--- src/rtl/sm3_inpt_arb.sv ---
// Two-requester, message-granular round-robin arbiter in front of one SM3 core.
// Grants are held for a whole message; results are routed back in grant order.
module sm3_inpt_arb #(
  parameter int INPT_DW    = 32,
  parameter int ORDR_DEPTH = 4
) (
  input  logic                       clk,
  input  logic                       rst_n,
  input  logic [1:0]                 req_vld,
  input  logic [2*INPT_DW-1:0]       req_d,
  input  logic [1:0]                 req_lst,
  input  logic [2*(INPT_DW/8)-1:0]   req_vld_byte,
  output logic [1:0]                 req_rdy,
  output logic                       core_inpt_vld,
  output logic [INPT_DW-1:0]         core_inpt_d,
  output logic                       core_inpt_lst,
  output logic [INPT_DW/8-1:0]       core_inpt_vld_byte,
  input  logic                       core_inpt_rdy,
  input  logic [255:0]               core_res,
  input  logic                       core_res_vld,
  output logic [255:0]               res,
  output logic [1:0]                 res_vld,
  output logic                       busy,
  output logic                       err_orphan
);

  localparam int BW = INPT_DW / 8;
  localparam int AW = $clog2(ORDR_DEPTH);
  localparam logic [AW:0] DEPTH_C = (AW+1)'(ORDR_DEPTH);
  localparam logic [AW:0] CNT_ONE = (AW+1)'(1);

  localparam logic [1:0] ST_IDLE  = 2'd0;
  localparam logic [1:0] ST_GRNT0 = 2'd1;
  localparam logic [1:0] ST_GRNT1 = 2'd2;

  logic [1:0]            state_q, state_d;
  logic                  rr_last_q, rr_last_d;
  logic [ORDR_DEPTH-1:0] own_q;
  logic [AW-1:0]         wr_ptr_q, rd_ptr_q;
  logic [AW:0]           cnt_q, cnt_d;
  logic [255:0]          res_q;
  logic [1:0]            res_vld_q, res_vld_d;
  logic                  err_orphan_q;

  logic gnt_act_s;
  logic sel_s;
  logic xfer_s;
  logic push_s;
  logic pop_s;
  logic head_s;

  // decode which requester (if any) currently owns the core input
  always_comb begin
    case (state_q)
      ST_GRNT0: begin
        gnt_act_s = 1'b1;
        sel_s     = 1'b0;
      end
      ST_GRNT1: begin
        gnt_act_s = 1'b1;
        sel_s     = 1'b1;
      end
      default: begin
        gnt_act_s = 1'b0;
        sel_s     = 1'b0;
      end
    endcase
  end

  // combinational pass-through of the granted requester to the core
  always_comb begin
    if (gnt_act_s) begin
      core_inpt_vld      = req_vld[sel_s];
      core_inpt_d        = sel_s ? req_d[2*INPT_DW-1:INPT_DW] : req_d[INPT_DW-1:0];
      core_inpt_lst      = req_lst[sel_s];
      core_inpt_vld_byte = sel_s ? req_vld_byte[2*BW-1:BW] : req_vld_byte[BW-1:0];
      req_rdy            = sel_s ? {core_inpt_rdy, 1'b0} : {1'b0, core_inpt_rdy};
    end else begin
      core_inpt_vld      = 1'b0;
      core_inpt_d        = '0;
      core_inpt_lst      = 1'b0;
      core_inpt_vld_byte = '0;
      req_rdy            = 2'b00;
    end
  end

  assign xfer_s = core_inpt_vld & core_inpt_rdy;
  assign push_s = xfer_s & core_inpt_lst;
  assign pop_s  = core_res_vld & (cnt_q != '0);
  assign head_s = own_q[rd_ptr_q];

  // grant FSM and round-robin pointer
  always_comb begin
    state_d   = state_q;
    rr_last_d = rr_last_q;
    case (state_q)
      ST_IDLE: begin
        if ((req_vld != 2'b00) && (cnt_q < DEPTH_C)) begin
          if (req_vld == 2'b11) begin
            state_d = rr_last_q ? ST_GRNT0 : ST_GRNT1;
          end else begin
            state_d = req_vld[1] ? ST_GRNT1 : ST_GRNT0;
          end
        end else begin
          state_d = ST_IDLE;
        end
      end
      ST_GRNT0, ST_GRNT1: begin
        if (push_s) begin
          state_d   = ST_IDLE;
          rr_last_d = sel_s;
        end else begin
          state_d   = state_q;
        end
      end
      default: state_d = ST_IDLE;
    endcase
  end

  // ownership FIFO occupancy and result-valid steering
  always_comb begin
    case ({push_s, pop_s})
      2'b10:   cnt_d = cnt_q + CNT_ONE;
      2'b01:   cnt_d = cnt_q - CNT_ONE;
      default: cnt_d = cnt_q;
    endcase
    if (pop_s) begin
      res_vld_d = head_s ? 2'b10 : 2'b01;
    end else begin
      res_vld_d = 2'b00;
    end
  end

  // state, FIFO and result registers
  always_ff @(posedge clk or negedge rst_n) begin
    if (!rst_n) begin
      state_q      <= ST_IDLE;
      rr_last_q    <= 1'b1;
      own_q        <= '0;
      wr_ptr_q     <= '0;
      rd_ptr_q     <= '0;
      cnt_q        <= '0;
      res_q        <= '0;
      res_vld_q    <= 2'b00;
      err_orphan_q <= 1'b0;
    end else begin
      state_q   <= state_d;
      rr_last_q <= rr_last_d;
      cnt_q     <= cnt_d;
      res_vld_q <= res_vld_d;
      if (push_s) begin
        own_q[wr_ptr_q] <= sel_s;
        wr_ptr_q        <= wr_ptr_q + 1'b1;
      end
      if (pop_s) begin
        rd_ptr_q <= rd_ptr_q + 1'b1;
        res_q    <= core_res;
      end
      // an unmatched result is a protocol error that only reset clears
      if (core_res_vld && (cnt_q == '0)) begin
        err_orphan_q <= 1'b1;
      end
    end
  end

  assign res        = res_q;
  assign res_vld    = res_vld_q;
  assign err_orphan = err_orphan_q;
  assign busy       = (state_q != ST_IDLE) | (cnt_q != '0);

endmodule

--- config.mk ---
export PLATFORM = asap7
export DESIGN_NAME = sm3_inpt_arb
export DESIGN_NICKNAME = d
export VERILOG_FILES = /design/src/rtl/sm3_inpt_arb.sv
export SDC_FILE = /design/constraint.sdc
export NUM_CORES = 1
export LEC_CHECK = 0
export BUFFER_PORTS_ARGS = -buffer_cell BUFx4_ASAP7_75t_R
export CAP_MARGIN = 15
export CORE_ASPECT_RATIO = 0.9
export CORE_UTILIZATION = 40
export CORNER = TC
export DETAILED_ROUTE_END_ITERATION = 10
export GPL_ROUTABILITY_DRIVEN = 0
export HOLD_SLACK_MARGIN = 3.0
export PLACE_DENSITY_LB_ADDON = 0.25
export SLEW_MARGIN = 15
export SYNTH_ARGS = -nofsm -noshare
export SYNTH_HDL_FRONTEND = slang
export SYNTH_SLANG_ARGS = --single-unit
--- constraint.sdc ---
# times in ps, capacitances in fF
create_clock -name clk -period 320 [get_ports clk]
set_input_delay 16 -clock clk [delete_from_list [all_inputs] [get_ports clk]]
set_output_delay 16 -clock clk [all_outputs]
set_load 5 [all_outputs]
==> flow_metrics.tcl, run 1 <==
set metrics [dict create \
    status "complete, no violations" \
    tritoncts "built" \
    dpl_worst_slack_ps 29.4 \
    avgSynthCellArea_um2 0.143 \
    rsz0062_at_grt "no" \
    fmax_ghz 3.14 \
    core_um2 446 \
    reg2reg_from "cnt_q[2]" \
    grt_pass1_wl_um 9080 \
    die_h_um 22.1 \
    crit_arrival_ps 382 \
    hold_path_class "in -> async" \
    synth.area.top_cells "DFFASRHQNx1 (58%), AO21x1 (13%), AND3x1 (13%)" \
    dpl.hpwl_um 4230 \
    synth_top_area_frac 0.575 \
    vias 19400 \
    dp.cells 2246 \
    tightest_slew_ps 200 \
    hold_slack_ps 3.98 \
    area_growth_syn_to_layout_pct 76.2 \
    drive_gt1_frac 0.509 \
    die-area_um2 539 \
    routed_wl_um 6620 \
    cts.sinks 273 \
    cap_violations 0 \
    worst_clock_skew_ps 8.46 \
    cts_buffer_depth 3 \
    setup_ws_ps 1.15 \
    slew_violations 0 \
    cts.htree.levels 1 \
    synth_cell_type_count 33 \
    ys_seq_elements 273 \
    period_share 0.996 \
    first_pass_iters 4 \
    n_antenna_cell 0 \
    critPathCaptureType "flip-flop" \
    stdcell_count 2993 \
    track_usage 0.132 \
    p_leak_uw 0.248 \
    finalSetupViolations 0 \
    io_buffers 635 \
    vias_per_cell 6.47 \
    die-width_um 24.4 \
    cts_root_buffer "BUFx8" \
    grt_max_degree 103 \
    yosys_warnings 1 \
    timing.setup.tns_ps 0 \
    fin_nets 3171 \
    wl_per_cell_um 2.21 \
    fp-row-count 74 \
    io_pins 636 \
    fin_crit_ps 319 \
    yosysSeqAreaShare 0.575 \
    drtIter0Drc 437 \
    drc 0 \
    antenna_left 0 \
    syn_inst 1255 \
    path_class "reg -> reg" \
    critPathLaunch "cnt_q[2]" \
    worstPathMaxFanout 102 \
    hold_viol 0 \
    initial_utilization 0.404 \
    ir_worst_vdd_v 0.00588 \
    grt_pass1_vias 16800 \
    cts_made_buffers 16 \
    slew-limit-headroom 0.374 \
    overflow 0 \
    syn_area_um2 180 \
    yosys.area.top_type "DFFASRHQNx1" \
    clock_latency_ps 86 \
    startpoint_type "flip-flop" \
    powerDensity_mw_per_mm2 15900 \
    clk_pin_slew_ps 19 \
    crit_required_ps 383 \
]
[synthesized netlist by cell type (all sizes together)]
library cell	n
AO22	39
OA21	6
OR4	3
NAND3	1
AND4	1
OR3	6
AO21	260
BUF	95
OAI21	3
TIEHI	1
XNOR2	7
NOR2	4
AND5	2
AND3	258
AND2	7
INV	274
NAND2	8
DFFASRHQN	273
OR2	2
OA211	3
AOI221	2
[logic make-up (layout without fill, tap and decap cells)]
family	count (synthesis)	in the layout	share of synthesized area
compound gates	313	313	0.165
xor+xnor	7	7	0.00656
buf+inv	369	1687	0.107
flops	273	273	0.575
other cells	1	273	0.000243
simple gates	292	292	0.146
[through the flow]
step	instance area (µm²)	power [µW]	utilization
4_1_cts	298	4910	0.669
2_1_floorplan	192	3100	-
5_1_grt	317	5160	0.712
6_report	317	5030	0.712
3_3_place_gp	258	4000	0.578
3_5_place_dp	258	4020	0.578
[final timing paths]
kind	cells past startpoint	to	slack (ps)
min	5	res[182]	4
min reg2reg	1	err_orphan	57
min in group clk	5	res[247]	4
max in group asynchronous	5	rr_last_q	213
max reg2reg	5	res[137]	1
max	5	res[137]	1
[power by group]
group	leakage, µW	switching, µW	internal, µW
Clock	0.00920	361	372
Sequential	0.0473	123	1360
Combinational	0.192	1530	1290
[cells in the final DEF, fill, tap and decap left out, drive strengths merged]
cell and count:
XNOR2 7, AO21 260, OR4 3, DFFASRHQN 273, OAI21 3, AND4 1
NOR2 4, AO22 39, OA21 6, TIEHI 273, OA211 3, OR3 6
AND3 258, NAND3 1, OR2 2, AND2 7, NAND2 8, BUF 1406
INV 281, AND5 2, AOI221 2
[what timing repair did]
action / CTS / global route
hold endpoints to repair: 369 / 112
pin swaps: 0 / 2
setup buffers: 6 / 1
endpoints found under the setup margin: 36 / 37
hold buffers: 458 / 254
[metal layers]
layer / global-route usage / routed length [µm] / up-vias
M2: 0.269 / 1840 / 9986
M1: - / - / 6919
M3: 0.266 / 3210 / 2000
M5: 0.0522 / 441 / 8
M4: 0.0669 / 1120 / 439
M7: 0 / 0 / -
M6: 0 / 0 / 2
[worst max-delay path: stages, from the launching register on]
cell and delay, ps:
DFFASRHQNx1 87, NAND3x2 39, BUFx24 38, AND3x1 40
BUFx2 19, AO21x1 16
[cell type report]
cell class | count | area [µm²]
tap | 148 | 4.32
multi-input combinational | 612 | 57.3
sequential | 273 | 103
tie | 273 | 11.9
inverter | 274 | 12.0
clock buffer | 21 | 5.54
clock inverter | 7 | 0.569
fill | 1835 | 129
timing repair buffer | 1385 | 122
[registers in the layout, indices dropped and copies added, names as in the netlist]
register,cells
state_q,2
rd_ptr_q,2
err_orphan,1
wr_ptr_q,2
own_q,4
rr_last_q,1
res_vld,2
cnt_q,3
res,256
No activity file was read; power rests on OpenSTA's default activity.
==> run 2: changes to the inputs <==
clock period = 400 ps   (was 320 ps; I/O delays follow)
==> run 2 against run 1 <==
Utilization decreased by 3.4 points. Die area unchanged. Non-clock buffer count decreased by 201. Clock skew decreased by 0.67 ps. Critical path depth decreased by 1. Sequential cell count unchanged. Wire length decreased by 7.0%. Final area decreased by 4.8%. Setup slack improved by 27 ps. Via count decreased by 6.3%. Clock power decreased by 17%. Critical endpoint is now core_inpt_d[10].
==> flow_metrics.tcl, run 2 (same netlist as run 1, synthesis figures left out) <==
set metrics [dict create \
    status "complete, no violations" \
    fin_crit_ps 372 \
    fin_nets 2970 \
    dpl.hpwl_um 4130 \
    crit_required_ps 380 \
    path_class "reg -> out" \
    reg2reg_from "cnt_q[1]" \
    drc 0 \
    io_pins 636 \
    p_leak_uw 0.229 \
    cts_root_buffer "BUFx8" \
    cap_violations 0 \
    grt_max_degree 134 \
    final_common_cell "BUFx4" \
    drive_gt1_frac 0.470 \
    finalSetupViolations 0 \
    hold_path_class "in -> reg" \
    critPathCaptureType "output port" \
    track_usage 0.131 \
    cts_buffer_depth 3 \
    clk_pin_slew_ps 22 \
    cts.sinks 273 \
    area_growth_syn_to_layout_pct 67.8 \
    worst_clock_skew_ps 7.79 \
    fp-row-count 74 \
    hold_viol 0 \
    overflow 0 \
    fill_cells 1991 \
    io_buffers 635 \
    vias 18100 \
    first_pass_iters 7 \
    die-width_um 24.4 \
    startpoint_type "flip-flop" \
    slew-limit-headroom 0.171 \
    critPathLaunch "state_q[1]" \
    hp-start "core_res[26]" \
    wl_per_cell_um 2.21 \
    grt_pass1_vias 16500 \
    multi_input_area_um2 57.1 \
    dp.cells 2234 \
    clock_latency_ps 86 \
    drtIter0Drc 465 \
    hold_slack_ps 4.91 \
    ir_worst_vdd_v 0.00451 \
    period_share 0.930 \
    n_antenna_cell 0 \
    die_h_um 22.1 \
    vias_per_cell 6.50 \
    initial_utilization 0.404 \
    die-area_um2 539 \
    worstPathMaxFanout 42 \
    cts.htree.levels 1 \
    rsz0062_at_grt "no" \
    stdcell_count 2791 \
    slew_violations 0 \
    routed_wl_um 6160 \
    fmax_ghz 2.69 \
    timing.setup.tns_ps 0 \
    largest_reg_flops 256 \
    final_util 0.677 \
    antenna_left 0 \
    core_um2 446 \
    crit_arrival_ps 352 \
    grt_pass1_wl_um 9020 \
    regArea_um2 103 \
    cts_made_buffers 16 \
    final_cell_mix "BUFx4 (633), BUFx2 (532), DFFASRHQNx1 (273), TIEHIx1 (273), INVx1 (272)" \
    dpl_worst_slack_ps 93.4 \
    tritoncts "built" \
    setup_ws_ps 28.1 \
    powerDensity_mw_per_mm2 12900 \
    tightest_slew_ps 265 \
]
-- run 2: cell types whose count changed in the layout (fill, tap and decap cells not counted), moves of 3 or more --
cell,delta
INVx3,-5
BUFx3,-14
BUFx4,+10
AO22x2,-3
BUFx6f,-4
BUFx2,-181
AO22x1,+3
BUFx4f,-10
-- run 2: stage by stage --
step | total power [µW] | cell area (µm²)
floorplan | 2480 | 192
global placement | 3190 | 257
detailed placement | 3200 | 257
CTS | 3880 | 296
global route | 4010 | 302
finish | 3900 | 302
-- run 2: layout make-up --
cell class	count	share of cell area
Timing Repair Buffer	1184	0.353
Sequential cell	273	0.343
Multi-Input combinational cell	612	0.189
Inverter	274	0.0399
Tie cell	273	0.0396
Clock buffer	25	0.0205
Tap cell	148	0.0143
Clock inverter	2	0.000580
-- run 2: report_power, final --
part	total, µW	switching [µW]	internal [µW]
clock network	605	282	323
logic	2110	1170	936
registers	1190	103	1090
-- run 2: worst paths after layout --
kind	endpoint	slack (ps)	cells after the start
max	core_inpt_d[10]	28	4
min	res[26]	5	5
max reg2reg	res[199]	49	4
min reg2reg	err_orphan	56	1
max in group asynchronous	rr_last_q	267	5
min in group asynchronous	res[158]	12	5
-- run 2: metal layers --
layer  GRT usage  up-vias  wire [µm]
M7             0        -          0
M6             0        2          0
M5        0.0434        6        402
M4        0.0679      406       1010
M3         0.265     1763       2960
M2         0.272     9437       1790
M1             -     6517          -
-- run 2: repair_timing --
action                                 4_1_cts  5_1_grt
hold buffers                               453       77
setup buffers                                0        0
endpoints found under the hold margin      333       41
-- run 2: worst max-delay path: stages, from the launching register on --
cell         delay (ps)
DFFASRHQNx1          92
INVx4                20
AND2x2               67
AO22x1               49
BUFx4                33
==> run 3: changes to the inputs <==
ABC_AREA = 1   (was default)
CORE_AREA = 1 1 20.7 20.9   (was default)
CORE_ASPECT_RATIO = default   (was 0.9)
CORE_UTILIZATION = default   (was 40)
DIE_AREA = 0 0 21.7 21.9   (was default)
==> run 3 against run 2 <==
The flow now finishes with violations (slew limit). Utilization is 16 points higher. Clock power is 15% higher. Wire length is 31% higher. Sequential cell count stayed put. Global-route usage is 3.0 points higher. Via count is 18% higher. Critical endpoint is now res[49].
==> flow_metrics.tcl, run 3 <==
set metrics [dict create \
    synth-main-ff-cell "DFFASRHQNx1" \
    track_usage 0.161 \
    ir_worst_vdd_v 0.00599 \
    fin_nets 3256 \
    wirelength_m2_um 1940 \
    largest_reg_flops 256 \
    synth.area.top_cells "DFFASRHQNx1 (58%), AO21x1 (13%), AND3x1 (13%)" \
    dp.cells 2232 \
    power_uw 4440 \
    violations "slew limit" \
    cp_slowest_cell "DFFASRHQNx1" \
    yosys_warnings 1 \
    grt_max_degree 118 \
    drc 0 \
    die-width_um 21.7 \
    cp_num_buf_inv 2 \
    stdcell_count 3086 \
    yosys.area.top_type "DFFASRHQNx1" \
    synth_top_area_frac 0.576 \
    hold_path_class "in -> reg" \
    slew-limit-headroom -0.0219 \
    grt_pass1_wl_um 9740 \
    first_pass_iters 4 \
    cp_top_family "simple AND/OR/NAND/NOR gates" \
    die-area_um2 475 \
    avgSynthCellArea_um2 0.144 \
    cts_root_buffer "BUFx4" \
    synth_most_common_cell "DFFASRHQNx1" \
    cap_violations 0 \
    area_growth_syn_to_layout_pct 79.9 \
    startpoint_type "flip-flop" \
    cts_buffer_depth 3 \
    crit_required_ps 476 \
    cts_made_buffers 34 \
    path_cells "AND2x4, NAND2x2, BUFx6f, AND3x1, BUFx2, AO21x1" \
    status "finished with violations" \
    ys_seq_elements 273 \
    syn_area_um2 180 \
    io_pins 636 \
    grt_pass1_vias 17500 \
    synth_cell_type_count 28 \
    finalSetupViolations 0 \
    clock_latency_ps 93 \
    synth_common_cells "DFFASRHQNx1 (273), INVx1 (270), AO21x1 (266)" \
    core_um2 387 \
    tightest_slew_ps 327 \
    synthArstFlopShare 1.00 \
    wl_m3_um 4020 \
    slowest_delay_ps 72 \
    path_class "reg -> reg" \
    period_share 0.964 \
    syn_inst 1250 \
    powerDensity_mw_per_mm2 13700 \
    drive_gt1_frac 0.531 \
    final_cell_mix "BUFx2 (800), BUFx4 (638), DFFASRHQNx1 (273), TIEHIx1 (273), INVx1 (269)" \
    clk_pin_slew_ps 15 \
    cts.htree.levels 2 \
    timing.setup.tns_ps 0 \
    overflow 0 \
    fin_crit_ps 386 \
    wl_per_cell_um 2.60 \
    fmax_ghz 2.59 \
    initial_utilization 0.464 \
    n_antenna_cell 0 \
    critPathCaptureType "flip-flop" \
    setup_ws_ps 14.4 \
    cts.sinks 273 \
    routed_wl_um 8040 \
    fp-row-count 73 \
    final_util 0.834 \
    final_common_cell "BUFx2" \
    worst_clock_skew_ps 4.51 \
    vias_per_cell 6.92 \
    dpl_worst_slack_ps 85.2 \
    slew_violations 25 \
    hold_viol 0 \
    crit_arrival_ps 461 \
    io_buffers 635 \
    dpl.hpwl_um 4140 \
    vias 21400 \
    yosysSeqAreaShare 0.576 \
    die_h_um 21.9 \
    drtIter0Drc 613 \
    tritoncts "built" \
    p_leak_uw 0.254 \
    worstPathMaxFanout 110 \
    m4_length_um 1490 \
    antenna_left 0 \
]
-- run 3: cell types whose count changed after synthesis, sizes merged, moves of 4 or more --
cell	change
AND2	-4
OA21	-5
XOR2	+6
XNOR2	-7
NOR2	+5
NAND3	+4
OR3	-6
AO21	+6
NAND2	+7
-- run 3: stage by stage --
stage	area [µm²]	hold slack (ps)
2_1_floorplan	192	-6.67
3_3_place_gp	256	33.9
3_5_place_dp	256	34.0
4_1_cts	298	-36.1
5_1_grt	323	0.999
6_report	323	6.16
-- run 3: final timing paths --
kind                               start          to  slack [ps]  cells past startpoint
max in group asynchronous          rst_n   rr_last_q         281                      5
setup / recovery                cnt_q[0]     res[49]          14                      6
min in group asynchronous          rst_n     res[21]           8                      5
setup reg to reg                cnt_q[0]     res[49]          14                      6
hold reg to reg               err_orphan  err_orphan          56                      1
hold / removal             core_res[233]    res[233]           6                      5
-- run 3: final cells by class --
type,count,area (µm²)
tie cells,273,11.9
clock inverters,1,0.0729
well taps,146,4.26
repair buffers,1454,126
inverters,273,12.0
fillers,1175,64.2
clock buffers,55,8.40
flip-flops and latches,273,103
multi-input cells,611,57.1
-- run 3: worst reg2reg max path, stage by stage (launching register included) --
cell and delay, ps:
DFFASRHQNx1 72, AND2x4 33, NAND2x2 18, BUFx6f 39
AND3x1 163, BUFx2 23, AO21x1 19
-- run 3: cell families after synthesis --
kind of cell | Yosys count | share of synthesized area
buf+inv | 365 | 0.106
flops | 273 | 0.576
other cells | 1 | 0.000243
compound gates | 314 | 0.166
xor+xnor | 6 | 0.00544
simple gates | 291 | 0.146
-- run 3: per-layer routing --
| metal | share of wire | track usage |
|---|---|---|
| M2 | 0.24 | 0.312 |
| M4 | 0.19 | 0.0876 |
| M5 | 0.073 | 0.0755 |
| M6 | 0.00062 | 0 |
| M7 | 0.00037 | 0 |
| M3 | 0.50 | 0.323 |
-- run 3: power by group --
| part | internal (µW) | switching [µW] |
|---|---|---|
| Sequential | 1140 | 121 |
| Combinational | 1100 | 1390 |
| Clock | 393 | 301 |
| Total | 2630 | 1810 |
-- run 3: what timing repair did --
| item | 4_1_cts | 5_1_grt |
|---|---|---|
| hold endpoints to repair | 330 | 110 |
| setup endpoints to repair | 36 | 36 |
| setup buffers | 0 | 5 |
| hold buffers | 459 | 333 |
